==> config.mk <==
export PLATFORM = ihp-sg13g2
export DESIGN_NAME = fpu_sgnj_operand_stage
export DESIGN_NICKNAME = d
export VERILOG_FILES = /design/src/rtl/fpu_sgnj_operand_stage_pkg.sv /design/src/rtl/fpu_sgnj_operand_stage_nan_unbox.sv /design/src/rtl/fpu_sgnj_operand_stage.sv
export SDC_FILE = /design/constraint.sdc
export NUM_CORES = 1
export LEC_CHECK = 0
export BUFFER_PORTS_ARGS = -buffer_cell sg13g2_buf_2
export CAP_MARGIN = 5
export CORE_ASPECT_RATIO = 0.5
export CORE_MARGIN = 20
export CORE_UTILIZATION = 45
export CTS_BUF_LIST = sg13g2_buf_16
export DETAILED_ROUTE_END_ITERATION = 16
export PLACE_DENSITY_LB_ADDON = 0.12
export RECOVER_POWER = 25
export SLEW_MARGIN = 20
export SYNTH_ARGS = -nofsm -noshare
export SYNTH_HDL_FRONTEND = slang
export SYNTH_SLANG_ARGS = --single-unit
==> constraint.sdc <==
create_clock -name clk -period 3.3 [get_ports clk]
set_input_delay 0.99 -clock clk [delete_from_list [all_inputs] [get_ports clk]]
set_output_delay 0.99 -clock clk [all_outputs]
set_load 0.05 [all_outputs]
==> src/rtl/fpu_sgnj_operand_stage_pkg.sv <==
// Shared FPU definitions: sign-injection funct3 codes, formats, canonical NaNs
// and IEEE field widths selected by register-file width.
package fpu_sgnj_operand_stage_pkg;

    typedef enum logic [2:0] {
        SGNJ  = 3'b000,
        SGNJN = 3'b001,
        SGNJX = 3'b010
    } sgnj_op_e;

    typedef enum logic {
        FMT_S = 1'b0,
        FMT_D = 1'b1
    } fp_fmt_e;

    localparam logic [31:0] CANON_NAN_S = 32'h7FC0_0000;
    localparam logic [63:0] CANON_NAN_D = 64'h7FF8_0000_0000_0000;

    localparam int unsigned EXP_W_S = 8;
    localparam int unsigned MAN_W_S = 23;
    localparam int unsigned EXP_W_D = 11;
    localparam int unsigned MAN_W_D = 52;

    function automatic int unsigned exp_w(input int unsigned bus_width);
        return (bus_width == 64) ? EXP_W_D : EXP_W_S;
    endfunction

    function automatic int unsigned man_w(input int unsigned bus_width);
        return (bus_width == 64) ? MAN_W_D : MAN_W_S;
    endfunction

endpackage

==> src/rtl/fpu_sgnj_operand_stage_nan_unbox.sv <==
// Combinational NaN-unbox of one FLEN-wide operand; single-precision values
// come out right-aligned with zeroed upper bits, or as canonical NaN if not boxed.
module fpu_nan_unbox
    import fpu_sgnj_operand_stage_pkg::*;
#(
    parameter int unsigned BUS_WIDTH = 64
) (
    input  logic [BUS_WIDTH-1:0] op_i,
    input  logic                 is_single_i,
    output logic [BUS_WIDTH-1:0] op_o
);

    generate
        if (BUS_WIDTH == 64) begin : g_box
            always_comb begin
                op_o = op_i;
                if (is_single_i) begin
                    if (&op_i[63:32]) begin
                        op_o = {32'h0, op_i[31:0]};
                    end else begin
                        op_o = {32'h0, CANON_NAN_S};
                    end
                end
            end
        end else begin : g_nobox
            // A 32-bit register file holds singles natively; nothing to unbox.
            logic unused_single;
            assign unused_single = is_single_i;
            assign op_o          = op_i;
        end
    endgenerate

endmodule

==> src/rtl/fpu_sgnj_operand_stage.sv <==
// FSGNJ operand-preparation stage: unbox, fold funct3 into operand-2 sign,
// and buffer in a 2-entry FIFO whose outputs come straight from registers.
module fpu_sgnj_operand_stage
    import fpu_sgnj_operand_stage_pkg::*;
#(
    parameter int unsigned BUS_WIDTH = 64,
    parameter int unsigned TAG_W     = 5
) (
    input  logic                 clk,
    input  logic                 rst_n,
    input  logic                 flush,
    input  logic                 in_valid,
    output logic                 in_ready,
    input  logic [2:0]           in_funct3,
    input  logic                 in_fmt,
    input  logic [BUS_WIDTH-1:0] in_rs1,
    input  logic [BUS_WIDTH-1:0] in_rs2,
    input  logic [TAG_W-1:0]     in_tag,
    output logic                 out_valid,
    input  logic                 out_ready,
    output logic [BUS_WIDTH-1:0] out_in1,
    output logic [BUS_WIDTH-1:0] out_in2,
    output logic                 out_fmt,
    output logic [TAG_W-1:0]     out_tag,
    output logic                 out_illegal
);

    localparam int unsigned SIGN_S = EXP_W_S + MAN_W_S;
    localparam int unsigned SIGN_D = exp_w(BUS_WIDTH) + man_w(BUS_WIDTH);

    typedef struct packed {
        logic [BUS_WIDTH-1:0] in1;
        logic [BUS_WIDTH-1:0] in2;
        logic                 fmt;
        logic [TAG_W-1:0]     tag;
        logic                 illegal;
    } entry_t;

    logic                 is_dbl;
    logic [BUS_WIDTH-1:0] op1_ub;
    logic [BUS_WIDTH-1:0] op2_ub;
    entry_t               wr_entry;

    entry_t               mem_q [2];
    logic                 wr_ptr_q, wr_ptr_d;
    logic                 rd_ptr_q, rd_ptr_d;
    logic [1:0]           count_q,  count_d;
    logic                 push, pop;

    assign is_dbl = (BUS_WIDTH == 64) && (in_fmt == FMT_D);

    fpu_nan_unbox #(.BUS_WIDTH(BUS_WIDTH)) u_unbox_rs1 (
        .op_i        (in_rs1),
        .is_single_i (!is_dbl),
        .op_o        (op1_ub)
    );

    fpu_nan_unbox #(.BUS_WIDTH(BUS_WIDTH)) u_unbox_rs2 (
        .op_i        (in_rs2),
        .is_single_i (!is_dbl),
        .op_o        (op2_ub)
    );

    always_comb begin
        wr_entry.in1     = op1_ub;
        wr_entry.in2     = op2_ub;
        wr_entry.fmt     = is_dbl;
        wr_entry.tag     = in_tag;
        wr_entry.illegal = 1'b0;
        case (in_funct3)
            SGNJ: begin
            end
            SGNJN: begin
                if (is_dbl) wr_entry.in2[SIGN_D] = ~op2_ub[SIGN_D];
                else        wr_entry.in2[SIGN_S] = ~op2_ub[SIGN_S];
            end
            SGNJX: begin
                if (is_dbl) wr_entry.in2[SIGN_D] = op1_ub[SIGN_D] ^ op2_ub[SIGN_D];
                else        wr_entry.in2[SIGN_S] = op1_ub[SIGN_S] ^ op2_ub[SIGN_S];
            end
            default: wr_entry.illegal = 1'b1;
        endcase
    end

    assign in_ready  = (count_q != 2'd2);
    assign out_valid = (count_q != 2'd0);
    assign push      = in_valid && in_ready;
    assign pop       = out_valid && out_ready;

    always_comb begin
        wr_ptr_d = wr_ptr_q;
        rd_ptr_d = rd_ptr_q;
        count_d  = count_q;
        if (flush) begin
            wr_ptr_d = 1'b0;
            rd_ptr_d = 1'b0;
            count_d  = 2'd0;
        end else begin
            if (push) wr_ptr_d = ~wr_ptr_q;
            if (pop)  rd_ptr_d = ~rd_ptr_q;
            case ({push, pop})
                2'b10:   count_d = count_q + 2'd1;
                2'b01:   count_d = count_q - 2'd1;
                default: count_d = count_q;
            endcase
        end
    end

    always_ff @(posedge clk or negedge rst_n) begin
        if (!rst_n) begin
            wr_ptr_q <= 1'b0;
            rd_ptr_q <= 1'b0;
            count_q  <= 2'd0;
            for (int unsigned i = 0; i < 2; i++) begin
                mem_q[i] <= '0;
            end
        end else begin
            wr_ptr_q <= wr_ptr_d;
            rd_ptr_q <= rd_ptr_d;
            count_q  <= count_d;
            if (push && !flush) begin
                mem_q[wr_ptr_q] <= wr_entry;
            end
        end
    end

    assign out_in1     = mem_q[rd_ptr_q].in1;
    assign out_in2     = mem_q[rd_ptr_q].in2;
    assign out_fmt     = mem_q[rd_ptr_q].fmt;
    assign out_tag     = mem_q[rd_ptr_q].tag;
    assign out_illegal = mem_q[rd_ptr_q].illegal;

endmodule

==> flow_metrics.py, run 1 <==
metrics = {
    "power": {
        "comb_power_share_pct": 16.4,
        "p_seq_share_pct": 52.9,
        "p_clk_share_pct": 30.7,
        "switchingPower_mw": 2.37,
        "p_int_mw": 8.20,
        "power_mw": 10.6,
        "ir_worst_vdd_mv": 7.99,
        "power-per-cell-area_nw_per_um2": 376,
        "switching_share_pct": 22.4,
        "power_leakage_nw": 1510,
    },
    "critical_path": {
        "cpMostUsedCell": "buf_1",
        "critPathSlowestCell": "dfrbpq_1",
        "cp.arrival_ns": 1.50,
        "rr_worst_depth": 9,
        "worstPathMaxFanout": 8,
        "slowest_delay_ns": 0.33,
        "required_ns": 2.31,
        "cp-end-kind": "output port",
        "crit_type": "register to output port",
        "r2r_slack_ns": 1.58,
        "cp-start-kind": "register",
        "regToRegStartpoint": "count_q[0]",
        "path_buf_inv": 3,
        "regToRegEndpoint": "mem_q[240]",
        "cp_top_family": "buffers and inverters",
        "worstPathCellList": "buf_1 > buf_1 > mux2_1 > buf_2",
    },
    "clocking": {
        "clockRootBuffer": "buf_16",
        "cts_resized": 0,
        "cts.sinks": 274,
        "clk_path_buf_depth": 3,
        "postCtsSetupRepairBufs": 0,
        "insertion_delay_ns": 0.27,
        "hold_buffers": 0,
        "path_clk_slew_ns": 0.02,
        "cts_tree": "done",
        "htree_levels": 3,
        "cts_buffers": 44,
    },
    "drt": {
        "drt_wl_total_um": 49900,
        "route.metal3.wl_um": 20200,
        "route.metal4.wl_um": 723,
        "metal2_length_um": 29000,
        "vias": 10100,
        "drtPass1Iterations": 5,
        "drc": 0,
        "detail_route.iter0.violations": 428,
        "avgViaCountPerCell": 6.11,
        "wl_per_cell_um": 30.2,
        "drtAntennaViolNets": 0,
    },
    "timing": {
        "setup_slack_ns": 0.806,
        "max_freq_ghz": 0.401,
        "worstMarginPinSlew_ns": 0.433,
        "setup_viol": 0,
        "period_minus_slack_ns": 2.49,
        "rsz0062_at_grt": "no",
        "skew_ns": 0.00607,
        "timing.final.crit_share_pct": 75.6,
        "maxSlewViolCount": 0,
        "finalHoldViolations": 0,
        "drv_fanout": 0,
        "setup_tns_ns": 0,
        "max_slew_margin_pct": 82.7,
    },
    "die": {
        "die_y_um": 199,
        "initial_core_util_pct": 46.2,
        "die_w_um": 358,
        "ioPinCount": 279,
        "dieArea_sq_um": 71300,
        "core_area_sq_um": 49200,
        "rows": 41,
        "taps": 0,
    },
    "synth": {
        "synth_top_area_cell": "dfrbpq_1",
        "synth_area_leaders": "dfrbpq_1 (59%), nand2_1 (12%), mux2_1 (11%)",
        "synth.avg_cell_area_sq_um": 18.5,
        "ys.flop_type": "dfrbpq_1",
        "synth_top_area_share_pct": 58.9,
        "yosysSeqAreaShare_pct": 58.9,
        "ys_ff_latch": 274,
        "syn_area_sq_um": 22800,
        "ys_warn_count": 1,
        "synthCells": 1233,
        "syn_nets": 1375,
        "synth_cell_types": 30,
    },
    "cells_and_area": {
        "drive_gt1_share_pct": 20.4,
        "syn_to_final_growth_pct": 23.5,
        "nets": 1789,
        "nFillCells": 2631,
        "diodes": 0,
    },
    "global_routing": {
        "use_metal2_pct": 23.8,
        "grtUsagemetal4_pct": 0,
        "grt_pass1_vias": 10700,
        "grt.overflow.total": 0,
        "gr-usage-metal3_pct": 13.4,
        "antenna_found_initial": 0,
        "busiest_layer": "Metal2",
        "groute.usage.overall_pct": 9.01,
        "grt_max_degree": 9,
        "grt_pass1_wl_um": 76200,
    },
    "hold_path": {
        "hold_end": "mem_q[212]",
        "hold_start": "mem_q[212]",
        "hold_depth": 2,
        "holdCritPathClass": "register to register",
    },
    "outcome": {
        "outcome": "completed",
    },
    "place": {
        "dpl_worst_slack_ns": 0.562,
        "io_buffers": 278,
        "dp_hpwl_um": 39900,
        "finalWeightedCongestion": 0.523,
    },
    "job": {
        "drv_cap": 0,
    },
}
[logic make-up after synthesis]
family,after synthesis,share of synthesized area (%)
compound gates,284,11.4
simple gates,430,14.4
mux,144,11.5
xor+xnor,3,0.191
buf+inv,98,3.59
flops,274,58.9
[worst min-delay path, cell delays in order (launching register included)]
cell      delay [ns]
dfrbpq_1        0.17
nand2_1         0.03
o21ai_1         0.04
[sequential cells by signal, indices dropped and copies added (netlist names)]
| name | cells |
|---|---|
| count_q | 2 |
| mem_q | 270 |
| wr_ptr_q | 1 |
| rd_ptr_q | 1 |
[synthesized netlist by cell type, drive strengths merged (3+ instances only)]
cell and number:
o21ai 263, a21oi 16, nand4 17, nand2b 3, dfrbpq 274, xor2 3, nand2 378, nor2 15
nor4 7, buf 93, inv 5, mux2 144
[layout by cell type (no fill, tap or decap), drive strengths merged, types with 2 or more instances in the layout]
cell	instances
dfrbpq	274
xor2	3
nor2	15
nand4	17
nand2b	3
o21ai	263
mux2	144
buf	511
nor4	7
inv	5
or4	2
nand2	378
nor3	2
a21oi	16
a22oi	2
a221oi	2
[routing by layer]
layer / vias to the layer above / share of wire, %
Metal1: 5234 / -
Metal2: 4717 / 58
Metal3: 130 / 40
Metal4: 0 / 1.4
Metal5: - / 0
[how the worst max path moves through the flow]
stage,startpoint,endpoint,slack (ns),cells after the start
2_1_floorplan,rd_ptr_q,out_in2[31],1.29,4
3_3_place_gp,in_rs1[34],mem_q[74],0.58,8
3_5_place_dp,in_rs1[34],mem_q[76],0.56,8
4_1_cts,rd_ptr_q,out_in2[30],0.71,4
5_1_grt,rd_ptr_q,out_in2[21],0.61,4
6_report,rd_ptr_q,out_in2[30],0.81,4
[final cells by class]
cell class	count	area (sq um)	share of cell area, %
Clock buffer	50	2270	8.07
Inverter	5	27.2	0.0968
Multi-Input combinational cell	861	8530	30.4
Sequential cell	274	13400	47.7
Timing Repair Buffer	461	3870	13.8
[power groups by stage]
stage	Combinational (mW)	Sequential, mW	Clock [mW]
2_1_floorplan	1.22	5.57	0
4_1_cts	1.76	5.60	3.27
6_report	1.73	5.60	3.25
3_3_place_gp	1.72	5.61	0
5_1_grt	1.88	5.65	3.39
3_5_place_dp	1.75	5.64	0
[stage by stage]
step	instance area (sq um)	instances	utilization [%]	hold WS, ns
CTS	28100	1651	57.2	0.282
global placement	25900	1601	52.5	0.271
detailed placement	25900	1601	52.5	0.275
global route	28100	1651	57.1	0.291
finish	28100	1651	57.1	0.279
floorplan	22800	1233	-	0.262
No activity file was read; power rests on OpenSTA's default activity.
==> inputs of run 2 (changes only) <==
==> constraint.sdc (replaced) <==
create_clock -name clk -period 2.1 [get_ports clk]
set_input_delay 0.63 -clock clk [delete_from_list [all_inputs] [get_ports clk]]
set_output_delay 0.63 -clock clk [all_outputs]
set_load 0.05 [all_outputs]
==> run 2 against run 1 <==
  * Setup slack got worse by 0.66 ns
  * Sequential share of layout area fell by 0.43 points
  * Largest power group unchanged
  * Die area did not move
  * Count of clock-buffer cells in the layout did not move
  * Core utilization rose by 0.52 points
  * Hold slack barely moved
  * Design area rose by 0.90%
  * First-iteration DRC count fell by 27%
  * Via count fell by 1.4%
  * Critical path depth rose by 1
  * Non-clock buffer count rose by 16
==> flow_metrics.py, run 2 (synthesized netlist as in run 1, its figures left out) <==
metrics = {
    "cells_and_area": {
        "multi_input_area_sq_um": 8530,
        "seq_area_sq_um": 13400,
        "final_common_cell": "nand2_1",
        "post-route-util_pct": 57.6,
        "diodes": 0,
        "nets": 1805,
        "top_regs": "mem_q x270, count_q x2",
        "final_cell_mix": "nand2_1 (377), buf_2 (292), dfrbpq_1 (274)",
        "nFillCells": 2603,
        "syn_to_final_growth_pct": 24.6,
        "largest_reg_flops": 270,
        "top_register": "mem_q",
        "drive_gt1_share_pct": 21.6,
    },
    "outcome": {
        "outcome": "completed",
    },
    "timing": {
        "skew_ns": 0.00534,
        "max_freq_ghz": 0.512,
        "drv_fanout": 0,
        "worstMarginPinSlew_ns": 0.314,
        "period_minus_slack_ns": 1.95,
        "setup_slack_ns": 0.147,
        "rsz0062_at_grt": "no",
        "setup_tns_ns": 0,
        "setup_viol": 0,
        "maxSlewViolCount": 0,
        "max_slew_margin_pct": 87.5,
        "finalHoldViolations": 0,
        "worst_hold_slack_ns": 0.279,
        "timing.final.crit_share_pct": 93.0,
    },
    "die": {
        "ioPinCount": 279,
        "die_y_um": 199,
        "die_w_um": 358,
        "rows": 41,
        "taps": 0,
        "dieArea_sq_um": 71300,
        "core_area_sq_um": 49200,
        "initial_core_util_pct": 46.2,
    },
    "critical_path": {
        "worstPathMaxFanout": 8,
        "cp.arrival_ns": 1.32,
        "cp-end-kind": "output port",
        "required_ns": 1.47,
        "cp-start-kind": "register",
        "crit_type": "register to output port",
    },
    "clocking": {
        "clockRootBuffer": "buf_16",
        "htree_levels": 3,
        "postCtsSetupRepairBufs": 0,
        "insertion_delay_ns": 0.27,
        "cts_buffers": 44,
        "cts.sinks": 274,
        "clk_path_buf_depth": 3,
        "cts_tree": "done",
        "path_clk_slew_ns": 0.02,
    },
    "power": {
        "ir_worst_vdd_mv": 11.4,
        "p_clk_share_pct": 30.6,
        "p_seq_share_pct": 52.9,
        "p_int_mw": 12.9,
        "switching_share_pct": 22.3,
        "power-per-cell-area_nw_per_um2": 586,
        "power_leakage_nw": 1500,
        "switchingPower_mw": 3.71,
        "comb_power_share_pct": 16.5,
    },
    "place": {
        "dp_hpwl_um": 39500,
        "finalWeightedCongestion": 0.518,
        "io_buffers": 278,
        "dpl_worst_slack_ns": 0.0462,
    },
    "drt": {
        "drc": 0,
        "avgViaCountPerCell": 5.96,
        "vias": 9935,
        "drtAntennaViolNets": 0,
        "drtPass1Iterations": 4,
        "wl_per_cell_um": 29.8,
        "drt_wl_total_um": 49700,
        "detail_route.iter0.violations": 313,
    },
    "global_routing": {
        "groute.usage.overall_pct": 8.93,
        "grt_pass1_vias": 10700,
        "grt_pass1_wl_um": 75200,
        "grt_max_degree": 9,
        "grt.overflow.total": 0,
        "antenna_found_initial": 0,
    },
    "hold_path": {
        "holdCritPathClass": "register to register",
    },
    "job": {
        "drv_cap": 0,
    },
}
[run 2: final cells by class]
type                            instances  area share (%)
Clock buffer                           50            7.99
Timing Repair Buffer                  477            14.5
Inverter                                5          0.0959
Multi-Input combinational cell        861            30.1
Sequential cell                       274            47.3
[run 2: worst paths after layout]
| kind | start | to | slack (ns) | depth (start not counted) |
|---|---|---|---|---|
| worst max-delay path | rd_ptr_q | out_in2[26] | 0.15 | 5 |
| worst min-delay path | mem_q[165] | mem_q[165] | 0.28 | 2 |
| worst max register to register | count_q[0] | mem_q[248] | 0.59 | 9 |
| worst min register to register | mem_q[165] | mem_q[165] | 0.28 | 2 |
| max in group asynchronous | rst_n | mem_q[85] | 0.38 | 5 |
| min in group asynchronous | rst_n | mem_q[31] | 0.84 | 2 |
[run 2: critical path: stages, from the launching register on]
cell and delay (ns):
dfrbpq_1 0.21, buf_8 0.11, buf_4 0.13, buf_1 0.24, mux2_1 0.23, buf_2 0.14
[run 2: per-stage QoR]
step	total power [mW]	instances	instance area, sq um
after floorplan	10.7	1233	22800
after global routing	17.2	1667	28400
after detailed placement	11.6	1617	26200
final	16.6	1667	28400
after global placement	11.5	1615	26100
after CTS	16.7	1667	28400
[run 2: routing by layer]
layer	track usage (%)	wire (um)
Metal2	23.8	29400
Metal3	13.1	19700
Metal4	0.0546	538
Metal5	0	4
[run 2: repair_timing]
action,4_1_cts,5_1_grt
endpoints found under the setup margin,0,5
gates resized for setup,0,1
hold buffers,0,0
[run 2: power by group through the flow]
stage | logic [mW] | registers [mW] | clock network [mW]
floorplan | 1.92 | 8.75 | 0
global placement | 2.73 | 8.82 | 0
detailed placement | 2.77 | 8.86 | 0
CTS | 2.78 | 8.80 | 5.15
global route | 2.97 | 8.87 | 5.34
finish | 2.74 | 8.80 | 5.09
==> inputs of run 3 (changes only) <==
==> constraint.sdc (replaced) <==
create_clock -name clk -period 2.4 [get_ports clk]
set_input_delay 0.72 -clock clk [delete_from_list [all_inputs] [get_ports clk]]
set_output_delay 0.72 -clock clk [all_outputs]
set_load 0.05 [all_outputs]
==> run 3 against run 2 <==
  * Combinational power fell by 13%
  * Die area unchanged
  * Clock skew is 0.0026 ns lower
  * Via count is 0.91% higher
  * Cell count up 0.12%
  * Core utilization is 0.16 points lower
  * Clock power is 13% lower
  * Critical path type unchanged
  * Count of clock-buffer cells in the layout stayed put
==> flow_metrics.py, run 3 (synthesized netlist as in run 1, its figures left out) <==
metrics = {
    "timing": {
        "setup_tns_ns": 0,
        "skew_ns": 0.00277,
        "drv_fanout": 0,
        "period_minus_slack_ns": 2.10,
        "rsz0062_at_grt": "no",
        "finalHoldViolations": 0,
        "setup_viol": 0,
        "timing.final.crit_share_pct": 87.6,
        "max_freq_ghz": 0.476,
        "max_slew_margin_pct": 85.7,
        "worstMarginPinSlew_ns": 0.358,
        "maxSlewViolCount": 0,
    },
    "critical_path": {
        "regToRegStartpoint": "count_q[1]",
        "crit_type": "register to output port",
        "critPathSlowestCell": "dfrbpq_2",
        "rr_worst_depth": 10,
        "regToRegEndpoint": "mem_q[107]",
        "worstPathCellList": "buf_8 > buf_2 > buf_2 > mux2_1 > buf_2",
        "cp.arrival_ns": 1.38,
        "cpMostUsedCell": "buf_2",
        "r2r_slack_ns": 0.89,
        "cp-start-kind": "register",
        "worstPathMaxFanout": 8,
        "required_ns": 1.68,
        "cp-startpoint": "rd_ptr_q",
        "cp-end-kind": "output port",
        "slowest_delay_ns": 0.27,
    },
    "die": {
        "taps": 0,
        "initial_core_util_pct": 46.2,
        "die_y_um": 199,
        "ioPinCount": 279,
        "rows": 41,
        "dieArea_sq_um": 71300,
        "core_area_sq_um": 49200,
        "die_w_um": 358,
    },
    "drt": {
        "drtPass1Iterations": 4,
        "avgViaCountPerCell": 6.01,
        "drtAntennaViolNets": 0,
        "drc": 0,
        "detail_route.iter0.violations": 336,
        "vias": 10000,
        "drt_wl_total_um": 50300,
        "wl_per_cell_um": 30.1,
    },
    "hold_path": {
        "hold_start": "mem_q[99]",
        "hold_depth": 2,
        "holdCritPathClass": "register to register",
        "hold_end": "mem_q[99]",
    },
    "cells_and_area": {
        "top_regs": "mem_q x270, count_q x2",
        "final_common_cell": "nand2_1",
        "diodes": 0,
        "drive_gt1_share_pct": 20.9,
        "stdcell_area_sq_um": 28300,
        "largest_reg_flops": 270,
        "syn_to_final_growth_pct": 24.2,
        "top_register": "mem_q",
        "final_cell_mix": "nand2_1 (377), buf_2 (289), dfrbpq_1 (273)",
        "nets": 1807,
    },
    "place": {
        "finalWeightedCongestion": 0.521,
        "dpl-instance-area_sq_um": 26100,
        "io_buffers": 278,
        "dp_hpwl_um": 40400,
    },
    "global_routing": {
        "groute.usage.overall_pct": 8.99,
        "antenna_found_initial": 0,
        "grt_max_degree": 9,
        "grt_pass1_wl_um": 76100,
        "grt.overflow.total": 0,
        "grt_pass1_vias": 10700,
    },
    "clocking": {
        "cts.sinks": 274,
        "cts_buffers": 44,
        "clk_path_buf_depth": 3,
        "path_clk_slew_ns": 0.02,
        "htree_levels": 3,
        "clockRootBuffer": "buf_16",
        "insertion_delay_ns": 0.26,
        "cts_tree": "done",
        "hold_buffers": 0,
    },
    "outcome": {
        "outcome": "completed",
    },
    "power": {
        "ir_worst_vdd_mv": 9.57,
        "power-per-cell-area_nw_per_um2": 514,
        "power_leakage_nw": 1510,
    },
    "job": {
        "drv_cap": 0,
    },
}
## run 3: layer usage
metal	vias to the layer above	global-route usage (%)	wire length (um)
Metal4	0	0	539
Metal2	4646	23.5	29200
Metal5	-	0	0
Metal3	96	13.6	20500
Metal1	5283	-	-
## run 3: critical path, delay by kind of cell (launching register included)
family / cells / cell delay, ns
DFF: 1 / 0.27
muxes: 1 / 0.21
buffers and inverters: 4 / 0.64
## run 3: final cells by class
type	instances	area, sq um
Clock buffer	50	2270
Inverter	5	27.2
Timing Repair Buffer	479	4040
Sequential cell	274	13400
Multi-Input combinational cell	861	8530
Fill cell	2620	21000
## run 3: power by group
group / total, mW / switching, mW / internal [mW]
combinational: 2.39 / 1.54 / 0.849
clock: 4.45 / 1.42 / 3.03
sequential: 7.70 / 0.284 / 7.42
## run 3: stage by stage
step | worst slack (ns) | power (mW) | instances | util [%] | hold WS, ns
after floorplan | 0.655 | 9.34 | 1233 | - | 0.262
after global placement | 0.0960 | 10.1 | 1619 | 52.9 | 0.270
after detailed placement | 0.0756 | 10.2 | 1619 | 52.9 | 0.275
after CTS | 0.0720 | 14.6 | 1669 | 57.5 | 0.282
after global routing | 0.142 | 15.0 | 1669 | 57.5 | 0.290
final | 0.298 | 14.5 | 1669 | 57.5 | 0.280
## run 3: repair_timing
action                                 4_1_cts  5_1_grt
setup buffers                                0        0
resized for setup                            0        1
setup endpoints to repair                    0        1
endpoints found under the hold margin        0        0
## run 3: how the worst max path moves through the flow
| stage | to | cells past startpoint |
|---|---|---|
| final | out_in2[26] | 5 |
| after global routing | out_in2[26] | 5 |
| after CTS | out_in2[26] | 5 |
| after detailed placement | mem_q[19] | 8 |
| after global placement | mem_q[27] | 8 |
| after floorplan | out_in2[31] | 4 |
